$ cat src/rtl/multicycle_control_unit.sv
// ============================================================================
//  Module      : multicycle_control_unit
//  Description : Multi-cycle sequencing control unit. Fetches instruction
//                words over a valid/ready handshake, decodes the 4-bit opcode
//                and rd/rs fields, and sequences FETCH/DECODE/IMM/EXEC/MEM/WB
//                while driving the datapath strobes in the matching cycle.
//                Optional memory-wait timeout is enabled by defining the
//                macro CU_MEM_TIMEOUT_EN.
//  Revision    : 1.0 - initial release
// ============================================================================
`default_nettype none

module multicycle_control_unit #(
   parameter int IW     = 8,
   parameter int RW     = 2,
   parameter int TO_CYC = 15
) (
   input  logic          clk,
   input  logic          reset,
   input  logic [IW-1:0] inst,
   input  logic          inst_valid,
   output logic          inst_ready,
   input  logic          mem_ack,
   output logic [3:0]    opcode,
   output logic [RW-1:0] rd,
   output logic [RW-1:0] rs,
   output logic [IW-1:0] imm_data,
   output logic          imm,
   output logic          alu_src,
   output logic          alu_en,
   output logic          mem_read,
   output logic          mem_write,
   output logic          reg_write,
   output logic          busy,
   output logic          err
);

   typedef enum logic [2:0] {
      S_FETCH  = 3'd0,
      S_DECODE = 3'd1,
      S_IMM    = 3'd2,
      S_EXEC   = 3'd3,
      S_MEM    = 3'd4,
      S_WB     = 3'd5
   } state_t;

   state_t        r_state;
   logic [3:0]    r_opcode;
   logic [RW-1:0] r_rd;
   logic [RW-1:0] r_rs;
   logic [IW-1:0] r_imm_data;
   logic          r_imm;
   logic          r_alu_src;
   logic          r_is_ld;
   logic          r_is_st;
   logic          r_writes;
   logic          r_inst_ready;
   logic          r_alu_en;
   logic          r_mem_read;
   logic          r_mem_write;
   logic          r_reg_write;
   logic          r_busy;

   logic [3:0]    w_op;
   logic          w_is_ld;
   logic          w_is_st;
   logic          w_is_imm;
   logic          w_writes;
   logic          w_unused;

`ifdef CU_MEM_TIMEOUT_EN
   localparam int CW = (TO_CYC < 2) ? 1 : $clog2(TO_CYC);
   logic [CW-1:0] r_cnt;
   logic          r_err;
`endif

   // Middle instruction bits (IW > 4 + 2*RW) carry no meaning here.
   assign w_unused = ^{inst, (TO_CYC > 0)};
   assign w_op     = inst[IW-1 -: 4];

   // Classify the incoming opcode so the class flags are ready in DECODE.
   always_comb begin
      w_is_ld  = (w_op == 4'b0000);
      w_is_st  = (w_op == 4'b0001);
      w_is_imm = 1'b0;
      case (w_op)
         4'b0010, 4'b1001, 4'b1011, 4'b1100,
         4'b1101, 4'b1110, 4'b1111: w_is_imm = 1'b1;
         default:                   w_is_imm = 1'b0;
      endcase
      // CM/CMI only update flags, ST has nothing to write back.
      w_writes = !(w_is_st || (w_op == 4'b0111) || (w_op == 4'b1111));
   end

   // Sequencer: state plus registered strobes for the state being entered.
   always_ff @(posedge clk or posedge reset) begin
      if (reset) begin
         r_state      <= S_FETCH;
         r_opcode     <= '0;
         r_rd         <= '0;
         r_rs         <= '0;
         r_imm_data   <= '0;
         r_imm        <= 1'b0;
         r_alu_src    <= 1'b0;
         r_is_ld      <= 1'b0;
         r_is_st      <= 1'b0;
         r_writes     <= 1'b0;
         r_inst_ready <= 1'b1;
         r_alu_en     <= 1'b0;
         r_mem_read   <= 1'b0;
         r_mem_write  <= 1'b0;
         r_reg_write  <= 1'b0;
         r_busy       <= 1'b0;
`ifdef CU_MEM_TIMEOUT_EN
         r_cnt        <= '0;
         r_err        <= 1'b0;
`endif
      end else begin
         r_alu_en    <= 1'b0;
         r_reg_write <= 1'b0;
         case (r_state)
            S_FETCH: begin
               if (inst_valid && r_inst_ready) begin
                  r_opcode     <= w_op;
                  r_rd         <= inst[2*RW-1 -: RW];
                  r_rs         <= inst[RW-1:0];
                  r_imm        <= w_is_imm;
                  r_alu_src    <= w_is_imm | w_is_ld | w_is_st;
                  r_is_ld      <= w_is_ld;
                  r_is_st      <= w_is_st;
                  r_writes     <= w_writes;
                  r_inst_ready <= 1'b0;
                  r_busy       <= 1'b1;
                  r_state      <= S_DECODE;
               end
            end
            S_DECODE: begin
               if (r_imm) begin
                  r_inst_ready <= 1'b1;
                  r_state      <= S_IMM;
               end else if (r_is_ld || r_is_st) begin
                  r_mem_read  <= r_is_ld;
                  r_mem_write <= r_is_st;
`ifdef CU_MEM_TIMEOUT_EN
                  r_cnt       <= '0;
`endif
                  r_state     <= S_MEM;
               end else begin
                  r_alu_en <= 1'b1;
                  r_state  <= S_EXEC;
               end
            end
            S_IMM: begin
               if (inst_valid && r_inst_ready) begin
                  r_imm_data   <= inst;
                  r_inst_ready <= 1'b0;
                  r_alu_en     <= 1'b1;
                  r_state      <= S_EXEC;
               end
            end
            S_EXEC: begin
               if (r_writes) begin
                  r_reg_write <= 1'b1;
                  r_state     <= S_WB;
               end else begin
                  r_inst_ready <= 1'b1;
                  r_busy       <= 1'b0;
                  r_state      <= S_FETCH;
               end
            end
            S_MEM: begin
               if (mem_ack) begin
                  r_mem_read  <= 1'b0;
                  r_mem_write <= 1'b0;
                  if (r_is_ld) begin
                     r_reg_write <= 1'b1;
                     r_state     <= S_WB;
                  end else begin
                     r_inst_ready <= 1'b1;
                     r_busy       <= 1'b0;
                     r_state      <= S_FETCH;
                  end
               end
`ifdef CU_MEM_TIMEOUT_EN
               // Last allowed wait cycle without an ack: abandon the access.
               else if (r_cnt == CW'(TO_CYC - 1)) begin
                  r_mem_read   <= 1'b0;
                  r_mem_write  <= 1'b0;
                  r_err        <= 1'b1;
                  r_inst_ready <= 1'b1;
                  r_busy       <= 1'b0;
                  r_state      <= S_FETCH;
               end else begin
                  r_cnt <= r_cnt + 1'b1;
               end
`endif
            end
            S_WB: begin
               r_inst_ready <= 1'b1;
               r_busy       <= 1'b0;
               r_state      <= S_FETCH;
            end
            default: begin
               r_inst_ready <= 1'b1;
               r_busy       <= 1'b0;
               r_mem_read   <= 1'b0;
               r_mem_write  <= 1'b0;
               r_state      <= S_FETCH;
            end
         endcase
      end
   end

   assign inst_ready = r_inst_ready;
   assign opcode     = r_opcode;
   assign rd         = r_rd;
   assign rs         = r_rs;
   assign imm_data   = r_imm_data;
   assign imm        = r_imm;
   assign alu_src    = r_alu_src;
   assign alu_en     = r_alu_en;
   assign mem_read   = r_mem_read;
   assign mem_write  = r_mem_write;
   assign reg_write  = r_reg_write;
   assign busy       = r_busy;
`ifdef CU_MEM_TIMEOUT_EN
   assign err        = r_err;
`else
   assign err        = 1'b0;
`endif

endmodule

`default_nettype wire

$ cat config.mk
export PLATFORM = ihp-sg13g2
export DESIGN_NAME = multicycle_control_unit
export DESIGN_NICKNAME = d
export VERILOG_FILES = /design/src/rtl/multicycle_control_unit.sv
export SDC_FILE = /design/constraint.sdc
export NUM_CORES = 1
export LEC_CHECK = 0
export ABC_AREA = 1
export BUFFER_PORTS_ARGS = -buffer_cell sg13g2_buf_4
export CAP_MARGIN = 20
export CORE_ASPECT_RATIO = 1.1
export CORE_MARGIN = 24
export CORE_UTILIZATION = 45
export CTS_CLUSTER_SIZE = 8
export DETAILED_ROUTE_END_ITERATION = 8
export GPL_TIMING_DRIVEN = 0
export PLACE_DENSITY = 0.7
export SLEW_MARGIN = 30
export SYNTH_ARGS = -nofsm -noshare
export SYNTH_HDL_FRONTEND = slang
export SYNTH_SLANG_ARGS = --single-unit
$ cat constraint.sdc
create_clock -name clk -period 2.2 [get_ports clk]
set_clock_uncertainty 0.2 [all_clocks]
set_input_delay 0.55 -clock clk [delete_from_list [all_inputs] [get_ports clk]]
set_output_delay 0.55 -clock clk [all_outputs]
set_load 0.005 [all_outputs]
==> results of run 1 <==
-- final timing paths --
path / startpoint / end / slack (ns) / depth (start not counted)
setup reg to reg: r_state[2] / r_is_ld / 0.84 / 7
max in group asynchronous: reset / opcode[2] / 0.91 / 4
hold / removal: mem_read / mem_read / 0.09 / 2
setup / recovery: inst_valid / r_is_ld / 0.69 / 7
hold reg to reg: mem_read / mem_read / 0.09 / 2
min in group asynchronous: reset / r_is_ld / 0.60 / 3
-- cell usage in the layout (no fill, tap or decap), drive strengths merged --
cell type	count
tielo	1
nor2b	7
nor3	2
nand2	32
nand2b	2
inv	22
buf	56
nand3	10
a21oi	12
nand4	1
o21ai	16
nor2	18
dfrbpq	30
-- tightest hold or removal path: stages (launching register included) --
cell and delay [ns]:
dfrbpq_1 0.18, nand2_1 0.04, nand2_1 0.04
-- synth_stat cells, types with 2 or more instances --
cell type / n
nor2_2: 2
nor2_1: 16
o21ai_1: 16
nor3_1: 2
a21oi_1: 12
nand2_1: 30
dfrbpq_1: 30
buf_2: 3
nor2b_1: 5
inv_1: 19
nor2b_2: 2
nand2b_1: 2
nand2_2: 2
nand3_1: 10
-- state kept, by name, summed over array words and instances (netlist names) --
register	cells
alu_en	1
alu_src	1
busy	1
imm	1
imm_data	8
inst_ready	1
mem_read	1
mem_write	1
opcode	4
r_is_ld	1
r_is_st	1
r_state	3
r_writes	1
rd	2
reg_write	1
rs	2
-- routing by layer --
metal / vias up / track usage [%] / routed length, µm
Metal1: 622 / - / -
Metal2: 495 / 11.9 / 2530
Metal3: 17 / 7.99 / 2280
Metal5: - / 0 / 0
Metal4: 0 / 0 / 73
-- where the power goes --
group / internal, mW / switching [mW]
Combinational: 0.331 / 0.289
Sequential: 1.07 / 0.0934
Clock: 0.152 / 0.130
-- per-stage QoR --
stage / instance area, µm² / setup WS (ns) / hold slack (ns)
after floorplan: 2490 / 0.724 / 0.0726
after global placement: 2990 / 0.485 / 0.0820
after detailed placement: 3040 / 0.481 / 0.0865
after CTS: 3190 / 0.705 / 0.0979
after global routing: 3190 / 0.648 / 0.115
final: 3190 / 0.690 / 0.0935
-- cells by family (layout without fill, tap and decap cells) --
| kind of cell | Yosys count | after routing | synth area share [%] |
|---|---|---|---|
| flip-flops | 30 | 30 | 59.1 |
| buffers and inverters | 25 | 78 | 6.79 |
| AND/OR/NAND/NOR | 72 | 72 | 23.6 |
| other | 1 | 1 | 0.292 |
| AO/OA/AOI/OAI | 28 | 28 | 10.2 |
-- cell type report --
| type | count | area [µm²] | share of cell area [%] |
|---|---|---|---|
| timing repair buffer | 42 | 559 | 17.5 |
| buffer | 5 | 58.1 | 1.82 |
| tie | 1 | 7.26 | 0.228 |
| sequential | 30 | 1470 | 46.1 |
| multi-input combinational | 100 | 840 | 26.4 |
| inverter | 20 | 111 | 3.47 |
| clock buffer | 9 | 131 | 4.10 |
| clock inverter | 2 | 10.9 | 0.342 |
==> results.json, run 1 <==
{
  "placed_cells": 198,
  "drt-initial-drc-count": 31,
  "cp_slowest_cell": "nor2b_2",
  "avgSynthCellArea_um2": 15.9,
  "status": "finished, final reports clean",
  "grt_start_max_net_pins": 9,
  "routed_wl_um": 4880,
  "final_cell_count_no_fill": 209,
  "syn_nets": 168,
  "routedWlPerCell_um": 23.3,
  "first_pass_iters": 4,
  "crit_buf_inv": 3,
  "cp.required_ns": 2.09,
  "grt_pass1_vias": 1145,
  "grt_pass1_wl_um": 7580,
  "drtAntennaViolNets": 0,
  "cts_tree": "done",
  "grt.total_usage_pct": 4.87,
  "critical_path.cell_chain": "buf_4 > nor2b_2 > nor2b_2 > buf_8 > buf_1 > nand3_1 > o21ai_1",
  "nets": 221,
  "hold_path.class": "register to register",
  "synth_cell_types": 19,
  "nWellTaps": 0,
  "rsz0062_at_grt": "no",
  "clk_latency_ns": 0.22,
  "netlist_instances": 156,
  "power.density_nw_per_um2": 649,
  "crit_path_frequent_cell": "nor2b_2",
  "power_mw": 2.07,
  "ctsResizeCount": 0,
  "maxCapViolCount": 0,
  "leakage_nw": 139,
  "die_w_um": 119,
  "drive_above_1_share_pct": 26.3,
  "start_kind": "input pin",
  "vdd_ir_drop_max_mv": 6.08,
  "io_buffers": 35,
  "synth_area_leaders": "dfrbpq_1 59%, nand2_1 8.8%, o21ai_1 5.8%, nor2_1 4.7%, a21oi_1 4.4%",
  "vias": 1134,
  "critPathMaxStageDelay_ns": 0.20,
  "cts_hold_buf": 0,
  "yosysWarnings": 1,
  "clock-root-buffer": "buf_4",
  "synth_flop_cell": "dfrbpq_1",
  "clkTransAtPathRegs_ns": 0.04,
  "clock_path_buffers": 2,
  "antennaDiodeCount": 0,
  "n_fill_cell": 267,
  "dp_hpwl_um": 3890,
  "place_congestion": 0.502,
  "cp.arrival_ns": 1.40,
  "die_h_um": 126,
  "synthToLayoutAreaGrowth_pct": 28.2,
  "synth_area_um2": 2490,
  "antenna_found_initial": 0,
  "ys_ff_latch": 30,
  "cts_sinks": 30,
  "drv_fanout": 0,
  "gr-total-overflow": 0,
  "worst_pin_slew_ns": 0.239,
  "post-cts-setup-buffer-count": 0,
  "cts_buffers": 9,
  "die-area_um2": 15000,
  "crit_family": "simple AND/OR/NAND/NOR gates",
  "final_core_util_pct": 62.9,
  "max_clock_freq_mhz": 662,
  "setup_viol": 0,
  "crit_type": "input pin to register",
  "route.detailed.drc": 0,
  "viasPerCell": 5.43,
  "max_slew_margin_pct": 90.5,
  "ys_seq_area_share_pct": 59.1,
  "cp-end-kind": "register",
  "fin_crit_ns": 1.51,
  "start_util_pct": 49.1,
  "path_max_fanout": 8,
  "slew_violations": 0,
  "rows": 19,
  "ios": 37,
  "core_um2": 5070,
  "finalSetupTns_ns": 0,
  "synth_top_area_cell": "dfrbpq_1",
  "ctsHtreeMaxLevel": 3,
  "hold_viol_final": 0,
  "fin_crit_sh_pct": 68.6,
  "synth.top_cell.area_share_pct": 59.1
}
Note: power is estimated with default switching activity, not from simulation.
==> inputs of run 2 (changes only) <==
--- a/config.mk
+++ b/config.mk
@@ -14,7 +14,7 @@
 export CTS_CLUSTER_SIZE = 8
 export DETAILED_ROUTE_END_ITERATION = 8
 export GPL_TIMING_DRIVEN = 0
-export PLACE_DENSITY = 0.7
+export PLACE_DENSITY = 0.73
 export SLEW_MARGIN = 30
 export SYNTH_ARGS = -nofsm -noshare
 export SYNTH_HDL_FRONTEND = slang
==> constraint.sdc (replaced) <==
create_clock -name clk -period 1.3 [get_ports clk]
set_clock_uncertainty 0.2 [all_clocks]
set_input_delay 0.325 -clock clk [delete_from_list [all_inputs] [get_ports clk]]
set_output_delay 0.325 -clock clk [all_outputs]
set_load 0.005 [all_outputs]
==> results.json, run 2 (synthesis results as in run 1) <==
{
  "crit_type": "register to register",
  "hold_viol_final": 0,
  "rows": 19,
  "critical_path.cell_chain": "nor2_2 > nand2_2 > nor2b_2 > buf_8 > buf_2 > nand3_1 > o21ai_1",
  "clkTransAtPathRegs_ns": 0.04,
  "route.detailed.drc": 0,
  "routedWlPerCell_um": 24.3,
  "drt-initial-drc-count": 102,
  "vias": 1216,
  "clock_path_buffers": 2,
  "critPathMaxStageDelay_ns": 0.21,
  "final_common_cell": "buf_4",
  "grt_use_metal4_pct": 0,
  "routed_wl_um": 5170,
  "antenna_found_initial": 0,
  "grt-busiest-layer": "Metal2",
  "cp.arrival_ns": 1.11,
  "ios": 37,
  "max_slew_margin_pct": 90.9,
  "drive_above_1_share_pct": 28.2,
  "final_cell_mix": "45 x buf_4, 30 x nand2_1, 29 x dfrbpq_1, 20 x inv_1",
  "largest_reg_flops": 8,
  "io_buffers": 35,
  "n_fill_cell": 267,
  "ctsHtreeMaxLevel": 3,
  "vdd_ir_drop_max_mv": 11.6,
  "dp_hpwl_um": 3990,
  "die_w_um": 119,
  "slew_violations": 0,
  "gr-usage-metal3_pct": 7.97,
  "cts_buffers": 9,
  "cp.required_ns": 1.19,
  "drv_fanout": 0,
  "cts_tree": "done",
  "place_congestion": 0.499,
  "start_util_pct": 49.1,
  "viasPerCell": 5.71,
  "clock-root-buffer": "buf_4",
  "max_clock_freq_mhz": 819,
  "die_h_um": 126,
  "fin_crit_sh_pct": 93.9,
  "nets": 225,
  "metal2_usage_pct": 13.0,
  "gr-total-overflow": 0,
  "start_kind": "register",
  "power_mw": 3.54,
  "power.density_nw_per_um2": 1100,
  "multiInputGateArea_um2": 840,
  "core_um2": 5070,
  "clk_latency_ns": 0.22,
  "cp_slowest_cell": "dfrbpq_2",
  "antennaDiodeCount": 0,
  "status": "finished, final reports clean",
  "fin_crit_ns": 1.22,
  "synthToLayoutAreaGrowth_pct": 29.9,
  "grt_pass1_vias": 1213,
  "path_max_fanout": 8,
  "finalSetupTns_ns": 0,
  "worst_pin_slew_ns": 0.228,
  "maxCapViolCount": 0,
  "drtAntennaViolNets": 0,
  "grt.total_usage_pct": 5.10,
  "cts_hold_buf": 0,
  "cp-end-kind": "register",
  "nWellTaps": 0,
  "setup_viol": 0,
  "crit_family": "simple AND/OR/NAND/NOR gates",
  "cts_sinks": 30,
  "die-area_um2": 15000,
  "hold_path.class": "input pin to register",
  "seq_area_um2": 1470,
  "grt_pass1_wl_um": 8040,
  "grt_start_max_net_pins": 9,
  "first_pass_iters": 4,
  "leakage_nw": 137,
  "crit_buf_inv": 2
}
[run 2: cell count changes in the layout (fill, tap and decap cells not counted)]
cell,previous run,this run
buf_1,8,9
buf_2,3,5
buf_4,44,45
dfrbpq_1,30,29
dfrbpq_2,0,1
inv_1,21,20
inv_2,1,2
[run 2: layout make-up]
cell class,count,share of cell area (%)
inverters,20,3.48
clock inverters,2,0.337
flip-flops and latches,30,45.6
repair buffers,46,18.4
multi-input cells,100,26.0
clock buffers,9,4.04
plain buffers,5,1.97
tie cells,1,0.225
[run 2: power by group]
group          total [mW]  switching, mW  internal [mW]
combinational        1.08          0.507          0.578
sequential           1.98          0.160           1.82
clock               0.476          0.219          0.257
total                3.54          0.885           2.65
[run 2: path summary, 6_finish.rpt]
check                      startpoint          end  slack (ns)  cells past startpoint
setup / recovery           r_state[2]      r_is_ld        0.08                      7
hold / removal                inst[3]        rd[1]        0.09                      3
setup reg to reg           r_state[2]      r_is_ld        0.08                      7
hold reg to reg             mem_write    mem_write        0.09                      2
max in group asynchronous       reset  imm_data[4]        0.09                      5
min in group asynchronous       reset    reg_write        0.25                      3
[run 2: routing by layer]
layer	wire length (µm)	vias to the layer above
Metal1	-	625
Metal2	2650	567
Metal3	2430	24
Metal4	88	0
Metal5	0	-
[run 2: worst register-to-register path, stage by stage, from the launching register on]
cell and delay, ns:
dfrbpq_2 0.21, nor2_2 0.11, nand2_2 0.08, nor2b_2 0.11, buf_8 0.11, buf_2 0.12, nand3_1 0.10, o21ai_1 0.05
[run 2: metrics by stage]
| step | cell area (µm²) | cells | hold WS (ns) | setup WS (ns) | utilization, % |
|---|---|---|---|---|---|
| 2_1_floorplan | 2490 | 156 | 0.0726 | 0.0488 | - |
| 3_3_place_gp | 2990 | 191 | 0.0812 | -0.178 | 59.1 |
| 3_5_place_dp | 3050 | 199 | 0.0834 | -0.214 | 60.2 |
| 4_1_cts | 3210 | 212 | 0.0804 | 0.00750 | 63.4 |
| 5_1_grt | 3230 | 213 | 0.0786 | -0.00236 | 63.7 |
| 6_report | 3230 | 213 | 0.0860 | 0.0795 | 63.7 |
[run 2: repair_timing]
action | in CTS | in global routing
gates cloned | 0 | 0
pin swaps | 0 | 1
endpoints found under the setup margin | 14 | 18
setup buffers | 2 | 1
gates resized for setup | 3 | 3
==> inputs of run 3 (changes only) <==
--- a/config.mk
+++ b/config.mk
@@ -8,13 +8,15 @@
 export ABC_AREA = 1
 export BUFFER_PORTS_ARGS = -buffer_cell sg13g2_buf_4
 export CAP_MARGIN = 20
-export CORE_ASPECT_RATIO = 1.1
+export CORE_ASPECT_RATIO = 0.8
 export CORE_MARGIN = 24
 export CORE_UTILIZATION = 45
 export CTS_CLUSTER_SIZE = 8
 export DETAILED_ROUTE_END_ITERATION = 8
 export GPL_TIMING_DRIVEN = 0
 export PLACE_DENSITY = 0.73
+export SETUP_SLACK_MARGIN = 0.2
+export SKIP_LAST_GASP = 1
 export SLEW_MARGIN = 30
 export SYNTH_ARGS = -nofsm -noshare
 export SYNTH_HDL_FRONTEND = slang
==> results.json, run 3 (synthesis results as in run 1) <==
{
  "start_util_pct": 49.5,
  "max_clock_freq_mhz": 856,
  "cp.required_ns": 1.21,
  "status": "finished, final reports clean",
  "finalSetupTns_ns": 0,
  "die_w_um": 131,
  "maxCapViolCount": 0,
  "routedWlPerCell_um": 25.6,
  "final_cell_mix": "46 x buf_4, 24 x nand2_1, 24 x dfrbpq_1, 17 x inv_1, 16 x o21ai_1",
  "wl_metal4_um": 96,
  "grt.total_usage_pct": 5.66,
  "grt_pass1_vias": 1316,
  "n_fill_cell": 230,
  "rows": 16,
  "drive_above_1_share_pct": 42.2,
  "whs_ns": 0.0967,
  "clock-root-buffer": "buf_4",
  "vdd_ir_drop_max_mv": 8.00,
  "multiInputGateArea_um2": 918,
  "routed_wl_um": 5890,
  "cts_tree": "done",
  "vias": 1279,
  "route.detailed.drc": 0,
  "clock_path_buffers": 2,
  "drt-metal2-wl_um": 3210,
  "max_slew_margin_pct": 90.6,
  "final_cell_count_no_fill": 230,
  "drv_fanout": 0,
  "final_area_um2": 3620,
  "cp.arrival_ns": 1.08,
  "power.density_nw_per_um2": 1080,
  "synthToLayoutAreaGrowth_pct": 45.5,
  "rsz0062_at_grt": "yes",
  "hold_viol_final": 0,
  "cts_buffers": 9,
  "first_pass_iters": 4,
  "grt_pass1_wl_um": 8860,
  "start_kind": "register",
  "path_max_fanout": 4,
  "antennaDiodeCount": 0,
  "place_congestion": 0.488,
  "leakage_nw": 119,
  "ctsHtreeMaxLevel": 3,
  "viasPerCell": 5.56,
  "die-area_um2": 15000,
  "fin_crit_ns": 1.17,
  "gr-total-overflow": 0,
  "cp-end-kind": "register",
  "core_um2": 5020,
  "final_common_cell": "buf_4",
  "highest_layer": "Metal5",
  "cts_sinks": 30,
  "clkTransAtPathRegs_ns": 0.04,
  "hold_path.class": "register to register",
  "clk_latency_ns": 0.23,
  "nWellTaps": 0,
  "dp_hpwl_um": 4140,
  "power_mw": 3.90,
  "placed_cells": 199,
  "worst_pin_slew_ns": 0.236,
  "grt_start_max_net_pins": 9,
  "fin_crit_sh_pct": 89.8,
  "drt-initial-drc-count": 47,
  "placed_cell_area_um2": 3060,
  "setup_viol": 0,
  "seq_area_um2": 1480,
  "dr_wl_metal3_um": 2570,
  "cts_hold_buf": 0,
  "largest_reg_flops": 8,
  "slew_violations": 0,
  "drtAntennaViolNets": 0,
  "ios": 37,
  "die_h_um": 114,
  "crit_type": "register to register",
  "io_buffers": 35,
  "nets": 242,
  "antenna_found_initial": 0
}
run 3: cell count changes in the layout (fill, tap and decap cells not counted), sizes merged:
cell and delta:
buf +17
run 3: repair_timing:
item	in CTS	in global routing
pin swaps	4	16
setup endpoints to repair	35	30
setup buffers	10	10
gates cloned	0	0
gates resized for setup	13	38
run 3: routing by layer:
metal / vias up / GRT usage (%)
Metal1: 666 / -
Metal2: 585 / 13.8
Metal5: - / 0
Metal4: 2 / 0
Metal3: 26 / 9.46
run 3: power breakdown:
group	total, mW	internal, mW	switching (mW)
Combinational	1.42	0.789	0.632
Clock	0.486	0.257	0.229
Sequential	1.99	1.83	0.163
run 3: through the flow:
stage | worst slack (ns) | util, %
2_1_floorplan | 0.164 | -
3_3_place_gp | -0.00743 | 59.8
3_5_place_dp | -0.205 | 60.9
4_1_cts | 0.167 | 66.2
5_1_grt | 0.0988 | 72.0
6_report | 0.132 | 72.0
run 3: path summary, 6_finish.rpt:
check                       startpoint           to  slack, ns  cells past startpoint
setup / recovery            r_state[2]     r_writes       0.13                      6
hold / removal             imm_data[2]  imm_data[2]        0.1                      2
setup reg to reg            r_state[2]     r_writes       0.13                      6
hold reg to reg            imm_data[2]  imm_data[2]        0.1                      2
max in group asynchronous        reset  imm_data[0]       0.25                      5
min in group asynchronous        reset   r_state[2]       0.24                      3
run 3: area by class of cell:
cell class,instances,area share (%)
multi-input cells,100,25.4
inverters,20,3.26
plain buffers,5,2.01
clock buffers,9,3.61
clock inverters,2,0.301
repair buffers,63,24.3
tie cells,1,0.201
flip-flops and latches,30,40.9
run 3: critical path, stage by stage, from the launching register on:
cell and delay (ns):
dfrbpq_2 0.20, nor2_2 0.10, nand2_2 0.08, nor2b_2 0.10, buf_2 0.11, nand3_1 0.14
nor2b_1 0.12
